<file path="src/rtl/axil_config_writer.sv">
// AXI4-Lite write-channel slave that converts each accepted host write into a
// single-cycle config bus pulse, with OKAY/SLVERR/DECERR write responses.
module axil_config_writer #(
   parameter int AXIL_ADDR_WIDTH = 16,
   parameter int DATA_WIDTH      = 64,
   parameter int NUM_REGS        = 64,
   localparam int STRB_W         = DATA_WIDTH / 8,
   localparam int CFG_ADDR_W     = (NUM_REGS > 1) ? $clog2(NUM_REGS) : 1
) (
   input  logic                       clk,
   input  logic                       rst,
   input  logic [AXIL_ADDR_WIDTH-1:0] s_axil_awaddr,
   input  logic                       s_axil_awvalid,
   output logic                       s_axil_awready,
   input  logic [DATA_WIDTH-1:0]      s_axil_wdata,
   input  logic [STRB_W-1:0]          s_axil_wstrb,
   input  logic                       s_axil_wvalid,
   output logic                       s_axil_wready,
   output logic [1:0]                 s_axil_bresp,
   output logic                       s_axil_bvalid,
   input  logic                       s_axil_bready,
   output logic                       write_config_valid,
   output logic [CFG_ADDR_W-1:0]      write_config_addr,
   output logic [DATA_WIDTH-1:0]      write_config_data
);

   // state | meaning
   // IDLE  | collecting AW and W independently into holding regs
   // ISSUE | one cycle: classify held write, pulse config bus if legal
   // RESP  | bvalid high until bready
   typedef enum logic [1:0] {ST_IDLE, ST_ISSUE, ST_RESP} state_t;

   localparam int OFS_W = $clog2(STRB_W);
   localparam int IDX_W = AXIL_ADDR_WIDTH - OFS_W;
   localparam logic [IDX_W-1:0] NUM_REGS_IDX = IDX_W'(NUM_REGS);

   localparam logic [1:0] RESP_OKAY   = 2'b00;
   localparam logic [1:0] RESP_SLVERR = 2'b10;
   localparam logic [1:0] RESP_DECERR = 2'b11;

   state_t                  state_q, state_d;
   logic                    aw_held_q, aw_held_d;
   logic                    w_held_q, w_held_d;
   logic [IDX_W-1:0]        idx_q, idx_d;
   logic [DATA_WIDTH-1:0]   wdata_q, wdata_d;
   logic                    wfull_q, wfull_d;
   logic                    cfg_valid_q, cfg_valid_d;
   logic [CFG_ADDR_W-1:0]   cfg_addr_q, cfg_addr_d;
   logic [DATA_WIDTH-1:0]   cfg_data_q, cfg_data_d;
   logic [1:0]              bresp_q, bresp_d;

   logic                    aw_rdy, w_rdy, b_vld;
   logic                    aw_fire, w_fire;
   logic [IDX_W-1:0]        in_idx, eff_idx;
   logic [DATA_WIDTH-1:0]   eff_data;
   logic                    in_full, eff_full;
   logic                    unused_addr_bits;

   assign unused_addr_bits = ^s_axil_awaddr[OFS_W-1:0];

   assign in_idx   = s_axil_awaddr[AXIL_ADDR_WIDTH-1:OFS_W];
   assign in_full  = (s_axil_wstrb == {STRB_W{1'b1}});
   assign aw_fire  = s_axil_awvalid && aw_rdy;
   assign w_fire   = s_axil_wvalid && w_rdy;

   // Classification must see a channel that is arriving in the same edge it completes the pair.
   assign eff_idx  = aw_held_q ? idx_q   : in_idx;
   assign eff_data = w_held_q  ? wdata_q : s_axil_wdata;
   assign eff_full = w_held_q  ? wfull_q : in_full;

   always_ff @(posedge clk) begin
      if (rst) begin
         state_q <= ST_IDLE;
      end else begin
         state_q <= state_d;
      end
   end

   always_comb begin
      state_d = state_q;
      case (state_q)
         ST_IDLE:  if ((aw_held_q || aw_fire) && (w_held_q || w_fire)) state_d = ST_ISSUE;
         ST_ISSUE: state_d = ST_RESP;
         ST_RESP:  if (s_axil_bready) state_d = ST_IDLE;
         default:  state_d = ST_IDLE;
      endcase
   end

   always_comb begin
      aw_rdy = 1'b0;
      w_rdy  = 1'b0;
      b_vld  = 1'b0;
      case (state_q)
         ST_IDLE: begin
            aw_rdy = !aw_held_q && !rst;
            w_rdy  = !w_held_q && !rst;
         end
         ST_RESP: b_vld = 1'b1;
         default: ;
      endcase
   end

   always_comb begin
      aw_held_d   = aw_held_q;
      w_held_d    = w_held_q;
      idx_d       = idx_q;
      wdata_d     = wdata_q;
      wfull_d     = wfull_q;
      cfg_valid_d = 1'b0;
      cfg_addr_d  = cfg_addr_q;
      cfg_data_d  = cfg_data_q;
      bresp_d     = bresp_q;
      if (aw_fire) begin
         aw_held_d = 1'b1;
         idx_d     = in_idx;
      end
      if (w_fire) begin
         w_held_d = 1'b1;
         wdata_d  = s_axil_wdata;
         wfull_d  = in_full;
      end
      if (state_q == ST_IDLE && state_d == ST_ISSUE) begin
         if (eff_idx >= NUM_REGS_IDX) begin
            bresp_d = RESP_DECERR;
         end else if (!eff_full) begin
            bresp_d = RESP_SLVERR;
         end else begin
            bresp_d     = RESP_OKAY;
            cfg_valid_d = 1'b1;
            cfg_addr_d  = eff_idx[CFG_ADDR_W-1:0];
            cfg_data_d  = eff_data;
         end
      end
      if (state_q == ST_RESP && s_axil_bready) begin
         aw_held_d = 1'b0;
         w_held_d  = 1'b0;
      end
   end

   always_ff @(posedge clk) begin
      if (rst) begin
         aw_held_q   <= 1'b0;
         w_held_q    <= 1'b0;
         idx_q       <= '0;
         wdata_q     <= '0;
         wfull_q     <= 1'b0;
         cfg_valid_q <= 1'b0;
         cfg_addr_q  <= '0;
         cfg_data_q  <= '0;
         bresp_q     <= RESP_OKAY;
      end else begin
         aw_held_q   <= aw_held_d;
         w_held_q    <= w_held_d;
         idx_q       <= idx_d;
         wdata_q     <= wdata_d;
         wfull_q     <= wfull_d;
         cfg_valid_q <= cfg_valid_d;
         cfg_addr_q  <= cfg_addr_d;
         cfg_data_q  <= cfg_data_d;
         bresp_q     <= bresp_d;
      end
   end

   assign s_axil_awready     = aw_rdy;
   assign s_axil_wready      = w_rdy;
   assign s_axil_bvalid      = b_vld;
   assign s_axil_bresp       = bresp_q;
   assign write_config_valid = cfg_valid_q;
   assign write_config_addr  = cfg_addr_q;
   assign write_config_data  = cfg_data_q;

endmodule

</file>
<file path="config.mk">
export PLATFORM = asap7
export DESIGN_NAME = axil_config_writer
export DESIGN_NICKNAME = d
export VERILOG_FILES = /design/src/rtl/axil_config_writer.sv
export SDC_FILE = /design/constraint.sdc
export NUM_CORES = 1
export LEC_CHECK = 0
export BUFFER_PORTS_ARGS = -buffer_cell BUFx4_ASAP7_75t_R
export CAP_MARGIN = 10
export CORE_MARGIN = 1
export CORE_UTILIZATION = 40
export CORNER = BC
export DETAILED_ROUTE_END_ITERATION = 10
export SLEW_MARGIN = 20
export SYNTH_ARGS = -nofsm -noshare
export SYNTH_HDL_FRONTEND = slang
export SYNTH_SLANG_ARGS = --single-unit
</file>
<file path="constraint.sdc">
# times in ps, capacitances in fF
create_clock -name clk -period 280 [get_ports clk]
set_input_delay 28 -clock clk [delete_from_list [all_inputs] [get_ports clk]]
set_output_delay 28 -clock clk [all_outputs]
set_load 1 [all_outputs]
</file>
== Word level (Yosys, flattened, before mapping) ==
Cells that the tools add are included.

* Flip-flop bits (word level): 155
* Logic and storage cells: 45

* Magnitude comparators: 1
* Equal/unequal tests: 4
* Multiplexer cells: 12
* Bitwise logic cells: 2
* Reduce and logical (&&, ||, !) cells: 16

{| class="wikitable"
|+ Operators with widths
! kind !! count
|-
| 64-bit two-way mux || 1
|-
| 13-bit by 7-bit greater-or-equal comparator with 1-bit output, second input constant || 1
|-
| 13-bit two-way mux || 1
|-
| 8-bit == test, second input constant || 1
|-
| 2-bit two-way mux || 4
|-
| 1-bit logical AND || 7
|-
| 2-bit case mux with 3 select lines || 1
|-
| 1-bit two-way mux || 5
|-
| 2-bit by 1-bit == test with 1-bit output, second input constant || 2
|-
| 1-bit logical NOT || 3
|-
| 3-bit AND reduction || 1
|-
| 3-bit OR reduction || 1
|-
| 2-bit == test, second input constant || 1
|-
| 2-bit logical NOT || 1
|-
| 1-bit logical OR || 2
|-
| 1-bit inverter || 2
|-
| 2-bit OR reduction || 1
|}

== Logic depth before layout (Yosys ltp) ==
Gate-level depths: netlist of the first run.

* Depth in word-level cells: 12
* Gate-level depth with buffers: 7

== Worst setup path after synthesis of the first run ==
No wires, ideal clock.

* Path type: flip-flop to flip-flop
* From: register state_q[0]
* To: register bresp_q[1], in the netlist s_axil_bresp[1]
* Setup time: 15.2 ps
* Arrival time: 207.5 ps
* Data required time: 264.8 ps
* Path slack: 57.3 ps
* Stages on the path, launching flop included: 7
* Path buffers: 1
* Clock period less this slack: 222.7 ps
* Cells stage by stage: DFFHQNx1 > NAND2x2 > OR3x1 > AOI221x1 > NAND2x2 > BUFx6f > AND3x2

* Word-level cells in the longest chain between the ends: 9
* Elaborated cells between the ends (all ways): 15

{| class="wikitable"
|+ Ends and longest elaborated chain
! item !! RTL line !! text
|-
| from (decl) || 41 || <nowiki>state_t state_q, state_d;</nowiki>
|-
| from (signal assigned) || 75 || <nowiki>state_q <= state_d;</nowiki>
|-
| 2-bit logical NOT || 81, 93, 122 ||
|-
| 1-bit two-way mux || 93 || <nowiki>case (state_q)</nowiki>
|-
| 1-bit logical AND, on equally long branches || 63, 64 ||
|-
| 1-bit logical OR || 82 || <nowiki>ST_IDLE: if ((aw_held_q || aw_fire) && (w_held_q || w_fire)) state_d = ST_ISSUE;</nowiki>
|-
| 1-bit logical AND || 82 ||
|-
| 2-bit two-way mux || 82 ||
|-
| 2-bit case mux with 3 select lines || 81 || <nowiki>case (state_q)</nowiki>
|-
| 2-bit by 1-bit == test with 1-bit output || 122 || <nowiki>if (state_q == ST_IDLE && state_d == ST_ISSUE) begin</nowiki>
|-
| 1-bit logical AND (*) || 122 ||
|-
| to (signal assigned) || 160 || <nowiki>bresp_q <= bresp_d;</nowiki>
|-
| to (decl) || 50 || <nowiki>logic [1:0] bresp_q, bresp_d;</nowiki>
|}

Mark *: on every way between the ends. The rest lies on a longest branch, timed or not.
A chain may end at the register's enable or synchronous reset.

== Worst setup path after layout of the first run ==
* From: register aw_held_q
* To: register cfg_data_q[30], in the netlist write_config_data[30]

* Word-level cells in the longest chain between the ends: 11
* Elaborated cells between the ends (all ways): 14

{| class="wikitable"
|+ Ends and longest elaborated chain
! item !! RTL line !! text
|-
| from (decl) || 42 || <nowiki>logic aw_held_q, aw_held_d;</nowiki>
|-
| from (signal assigned) || 152 || <nowiki>aw_held_q <= aw_held_d;</nowiki>
|-
| 1-bit logical NOT || 95 || <nowiki>aw_rdy = !aw_held_q && !rst;</nowiki>
|-
| 1-bit logical AND || 95 ||
|-
| 1-bit two-way mux || 93 ||
|-
| 1-bit logical AND || 63 || <nowiki>assign aw_fire = s_axil_awvalid && aw_rdy;</nowiki>
|-
| 1-bit logical OR || 82 ||
|-
| 1-bit logical AND || 82 ||
|-
| 2-bit two-way mux || 82 ||
|-
| 2-bit case mux with 3 select lines || 81 ||
|-
| 2-bit by 1-bit == test with 1-bit output || 122 ||
|-
| 1-bit logical AND || 122 ||
|-
| 3-bit AND reduction (no line) (*) || n/a ||
|-
| to (signal assigned) || 159 || <nowiki>cfg_data_q <= cfg_data_d;</nowiki>
|-
| to (decl) || 49 || <nowiki>logic [DATA_WIDTH-1:0] cfg_data_q, cfg_data_d;</nowiki>
|}

Marks and branches as above.

==> flow_summary.toml, run 1 <==
[outcome]
outcome = "complete, no violations"

[yosys]
synth_sequential_area_ratio = 0.4194
yosys.area_share.xor_xnor = 0
synth_async_sr_flop_share = 0
postSynthCellCount = 852
synth_nets = 945
ys_seq_elements = 155
synth_compound_area_frac = 0.2192
avgSynthCellArea_um2 = 0.1265
synth_top_area_share = 0.4194
post_synth_instance_area_um2 = 107.8
combinational_family_with_the_most_area_after_synthesis = "simple AND/OR/NAND/NOR gates"
synth_unique_cells = 25
netlist.top_cell.by_area = "DFFHQNx1_ASAP7_75t_R"
synth_commonest_cells = "DFFHQNx1_ASAP7_75t_R (155), NOR2x1_ASAP7_75t_R (142), NAND2x1_ASAP7_75t_R (84), INVx1_ASAP7_75t_R (80), OA211x2_ASAP7_75t_R (78)"
synth_top_cells_by_area = "DFFHQNx1_ASAP7_75t_R (42%), NOR2x1_ASAP7_75t_R (12%), OA211x2_ASAP7_75t_R (8.4%), NAND2x1_ASAP7_75t_R (6.8%), AO21x2_ASAP7_75t_R (6.5%)"
yosys.area_share.simple = 0.2672
synth_warnings = 1
synth-adder-area-share = 0
post-synth-top-count-cell = "DFFHQNx1_ASAP7_75t_R"
yosys_most_used_dff = "DFFHQNx1_ASAP7_75t_R"

[finish]
nNetsFinal = 1175
ant_cells = 0
final-instance-count-excl-fill = 1215
synthToLayoutAreaGrowth_pct = 28.09
drive_above_1_share = 0.4575

[critical_path]
critical_path.startpoint = "aw_held_q"
worstSetupEndpointType = "flop"
ff2ff_path_depth = 6
cp_cell_sequence = "INVx1 -> OR5x1 -> AOI221x1 -> BUFx6f -> AND4x2 -> AO21x2"
worst_r2r_startpoint = "aw_held_q"
arrival_ps = 293
critPathTopFamily = "simple AND/OR/NAND/NOR gates"
worst-setup-path-type = "reg -> reg"
timing.critical_path.buf_inv = 2
critPathRequiredTime_ps = 332
worstPathMaxFanout = 41
r2r-end = "write_config_data[30]"
cpPeakStageDelay_ps = 65
critical_path.startpoint_type = "flop"
worst_path_max_delay_cell = "DFFHQNx1_ASAP7_75t_R"
r2r_setup_slack_ps = 40

[detailed_routing]
drt-pass1-iter-count = 4
final_antenna_net_count = 0
vias = 8081
drt-total-wl_um = 2327
route.detailed.wl_per_inst_um = 1.915
drc_markers = 0
via_per_inst = 6.651
detailedRoute.firstIterationViolations = 160

[pwr]
power_leakage_uw = 0.08852
vdd_ir_drop_max_v = 0.006791
cellPowerDensity_mw_per_mm2 = 15480

[job]
maxCapViolations = 0

[global_route]
grt_use_total = 0.08232
grt_overflow = 0
vias_in_the_first_global_route = 7500
grt_first_pass_wirelength_um = 3669
grt_max_degree = 92

[hold_path]
hold_path_end = "aw_held_q"
hold_path_origin = "s_axil_bready"
min-delay-path-class = "in -> reg"
timing.hold.worst_path_depth = 4

[clock_tree]
clock_root_buffer = "BUFx4_ASAP7_75t_R"
cts-root-to-sink-buffers = 2
cts_tree = "built"
clock_latency_ps = 63
clkTransAtPathRegs_ps = 14
ctsHtreeMaxLevel = 4
clkSinkCount = 155
postCtsHoldBufs = 81
resized_cells_post_cts = 0
number_of_buffers_inserted_during_clock_tree_synthesis = 17
post-cts-setup-buffers = 0

[timing]
worst_slew_margin_rel = 0.2335
final.period_utilization = 0.8588
final-max-slew-violation-count = 0
max_freq_mhz = 4159
rsz0062_at_grt = "false"
clock_skew_ps = 5.233
finalSetupViolCount = 0
hold_viol = 0
transition_at_the_pin_with_the_smallest_max_transition_slack_ps = 245.3
period_minus_slack_ps = 240.5
final.setup.tns_ps = 0

[floorplanning]
initial_utilization = 0.4065
die_area_um2 = 339.0
die_x_um = 18.41
io_pins = 169
coreArea_um2 = 265.1
die-height_um = 18.41
rows = 60

[placed_design]
dp.cells = 1081
hpwl_um = 1465
routabilityCongestion = 0.5240
place.port_buffers = 165
==> stage by stage <==
| stage | worst slack [ps] | util | cell area [um2] | hold slack, ps | total power [uW] |
|---|---|---|---|---|---|
| after floorplan | 57.28 | - | 107.8 | 38.59 | 1143 |
| after global placement | 41.66 | 0.4682 | 124.1 | 40.42 | 1211 |
| after detailed placement | 40.87 | 0.4682 | 124.1 | 40.19 | 1212 |
| after CTS | 44.40 | 0.5150 | 136.5 | 0.005641 | 2143 |
| after global routing | 33.53 | 0.5207 | 138.0 | 0.09154 | 2188 |
| final | 39.54 | 0.5207 | 138.0 | 3.135 | 2137 |
==> power breakdown <==
part / switching, uW / internal, uW
sequential: 32.8 / 887
clock: 360 / 559
combinational: 135 / 163
==> registers in the layout, summed over array words and instances (netlist names) <==
signal and count:
aw_held_q 1, write_config_data 64, s_axil_bresp 2, idx_q 13
write_config_valid 1, state_q 2, wdata_q 64, w_held_q 1
wfull_q 1, write_config_addr 6
==> worst max path at each step <==
stage	slack [ps]	to	cells after the start
3_3_place_gp	42	write_config_data[56]	7
6_report	40	write_config_data[30]	6
2_1_floorplan	57	s_axil_bresp[1]	6
3_5_place_dp	41	write_config_data[55]	7
5_1_grt	34	write_config_data[30]	6
4_1_cts	44	write_config_data[56]	6
==> kinds of logic after synthesis <==
logic type	after synthesis
buf+inv	159
compound gates	227
flops	155
simple gates	311
==> metal layers <==
layer  part of all wire  GRT usage  wire length [um]  vias to the layer above
M1                    -          -                 -                     3339
M2                 0.44     0.1982              1015                     4289
M3                 0.46     0.1561              1077                      347
M4                0.063    0.02327               146                      106
M5                0.038    0.02721                88                        0
M6                    0          0                 0                        0
M7                    0          0                 0                        -
==> worst register-to-register path, stage delays in order (launching register included) <==
cell	delay, ps
DFFHQNx1_ASAP7_75t_R	65
INVx1_ASAP7_75t_R	11
OR5x1_ASAP7_75t_R	32
AOI221x1_ASAP7_75t_R	27
BUFx6f_ASAP7_75t_R	28
AND4x2_ASAP7_75t_R	55
AO21x2_ASAP7_75t_R	13
==> layout make-up <==
| class | instances | area, um2 |
|---|---|---|
| inverter | 80 | 3.514 |
| tap | 120 | 3.499 |
| sequential | 155 | 45.23 |
| multi-input combinational | 538 | 52.49 |
| clock buffer | 25 | 5.365 |
| clock inverter | 7 | 1.123 |
| fill | 1376 | 127.0 |
| timing repair buffer | 290 | 26.81 |
==> cell usage in the layout, fill, tap and decap left out, drive strengths merged <==
master   instances
AND2             1
AND3             3
AND4            72
AND5             1
AO21           142
AOI21            1
AOI211           2
AOI221           1
BUF            315
CKINVDC          2
DFFHQN         155
INV             85
NAND2           86
NOR2           142
OA21             2
OA211           78
OA31             1
OR3              3
OR4              1
OR5              2
No activity file was read; power rests on OpenSTA's default activity.
==> run 2: changes to the inputs <==
- SETUP_SLACK_MARGIN: unset -> 10.0
- clock period: 280 -> 285 ps (I/O delays scaled with it)
==> run 2 against run 1 <==
  * Flip-flop and latch count did not move
  * Power fell by 4.3%
  * Cell count is 0.25% higher
  * Cell area barely moved
  * Clock skew grew 0.29 ps
  * Sequential share of layout area is essentially flat
  * Global-route usage rose by 0.18 points
  * Worst setup slack worse by 0.74 ps
  * Critical endpoint is now wfull_q
  * Largest cell class unchanged
==> flow_summary.toml, run 2 (same netlist as run 1, synthesis figures left out) <==
[placed_design]
detailedPlace.worstSlack_ps = 44.63
routabilityCongestion = 0.5285
dp.cells = 1080
place.port_buffers = 165
hpwl_um = 1488

[critical_path]
critical_path.startpoint_type = "input pin"
cp_cell_sequence = "BUFx2 -> BUFx4 -> INVx2 -> BUFx6f -> OA211x2"
worst-setup-path-type = "in -> reg"
arrival_ps = 300
critPathTopFamily = "buffers and inverters"
timing.critical_path.buf_inv = 4
critPathRequiredTime_ps = 339
worst_path_max_delay_cell = "OA211x2_ASAP7_75t_R"
worstSetupEndpointType = "flop"
cpPeakStageDelay_ps = 88
worstPathMaxFanout = 127

[clock_tree]
number_of_buffers_inserted_during_clock_tree_synthesis = 17
cts-root-to-sink-buffers = 2
ctsHtreeMaxLevel = 4
cts_tree = "built"
clock_latency_ps = 64
clkTransAtPathRegs_ps = 14
clock_root_buffer = "BUFx4_ASAP7_75t_R"
clkSinkCount = 155
resized_cells_post_cts = 0

[floorplanning]
initial_utilization = 0.4065
rows = 60
coreArea_um2 = 265.1
die_area_um2 = 339.0
io_pins = 169
die-height_um = 18.41
die_x_um = 18.41

[timing]
final.setup.tns_ps = 0
transition_at_the_pin_with_the_smallest_max_transition_slack_ps = 299.5
final-max-slew-violation-count = 0
max_freq_mhz = 4062
rsz0062_at_grt = "false"
worst_slew_margin_rel = 0.06412
final.period_utilization = 0.8639
post-route-worst-setup-slack_ps = 38.80
period_minus_slack_ps = 246.2
clock_skew_ps = 5.518
hold_viol = 0
finalSetupViolCount = 0

[hold_path]
min-delay-path-class = "in -> reg"

[finish]
nNetsFinal = 1178
drive_above_1_share = 0.4590
mostFrequentLayoutCells = "BUFx4_ASAP7_75t_R (166), DFFHQNx1_ASAP7_75t_R (154), NOR2x1_ASAP7_75t_R (142)"
mostFrequentLayoutCell = "BUFx4_ASAP7_75t_R"
synthToLayoutAreaGrowth_pct = 28.07
layout.core_utilization = 0.5207
final-instance-count-excl-fill = 1218
ant_cells = 0

[detailed_routing]
detailedRoute.firstIterationViolations = 173
vias = 8188
route.detailed.wl_per_inst_um = 1.936
drt-pass1-iter-count = 3
via_per_inst = 6.722
drt-total-wl_um = 2358
drc_markers = 0
final_antenna_net_count = 0

[global_route]
grt_overflow = 0
grt_util_m3 = 0.1591
grt_use_total = 0.08411
grt_max_degree = 128
grt_first_pass_wirelength_um = 3773
vias_in_the_first_global_route = 7695
globalRoutem2Util = 0.2028
grt_util_m4 = 0.02738
gr-max-usage-layer = "M2"

[outcome]
outcome = "complete, no violations"

[pwr]
power_leakage_uw = 0.08803
vdd_ir_drop_max_v = 0.008361
cellPowerDensity_mw_per_mm2 = 14820

[job]
maxCapViolations = 0
-- run 2: changes by cell type in the layout (fill, tap and decap cells not counted), moves of 2 or more --
cell	previous run	this run
INVx5_ASAP7_75t_R	1	3
BUFx12_ASAP7_75t_R	4	1
INVx6_ASAP7_75t_R	2	0
BUFx2_ASAP7_75t_R	103	108
-- run 2: path summary, 6_finish.rpt --
path                                       startpoint                     to  slack [ps]  depth (start not counted)
worst max-delay path                              rst                wfull_q          39                          5
worst min-delay path                 s_axil_wdata[61]            wdata_q[61]           3                          3
worst max register to register              aw_held_q  write_config_data[56]          47                          6
worst min register to register  write_config_data[11]  write_config_data[11]          41                          1
-- run 2: per-layer routing --
metal	up-vias	wire, um
M5	0	84
M7	-	0
M4	97	152
M3	386	1087
M1	3345	-
M6	0	0
M2	4360	1033
-- run 2: what timing repair did --
| item | in CTS | in global routing |
|---|---|---|
| hold buffers | 79 | 27 |
| setup buffers | 0 | 0 |
| endpoints found under the setup margin | 0 | 0 |
| endpoints found under the hold margin | 82 | 27 |
-- run 2: layout make-up --
| class | instances | area, um2 |
|---|---|---|
| fillers | 1406 | 127.1 |
| multi-input cells | 538 | 52.49 |
| flip-flops and latches | 155 | 45.23 |
| repair buffers | 293 | 27.02 |
| clock buffers | 24 | 4.855 |
| inverters | 80 | 3.514 |
| well taps | 120 | 3.499 |
| clock inverters | 8 | 1.414 |
-- run 2: report_power, final --
part	internal, uW	leakage (uW)	total [uW]	switching [uW]
sequential	872	0.0255	905	33.8
combinational	159	0.0573	290	131
clock	494	0.00523	851	357
-- run 2: tightest hold or removal path, cell delays in order --
cell and delay, ps:
BUFx2_ASAP7_75t_R 11, BUFx4_ASAP7_75t_R 17, OA211x2_ASAP7_75t_R 21
-- run 2: metrics by stage --
stage	cell area, um2	hold WS, ps	power (uW)
finish	138.0	3.235	2046
global route	138.0	0.01945	2097
CTS	136.0	0.2203	2048
detailed placement	124.0	40.49	1189
global placement	124.0	40.39	1188
floorplan	107.8	39.07	1123
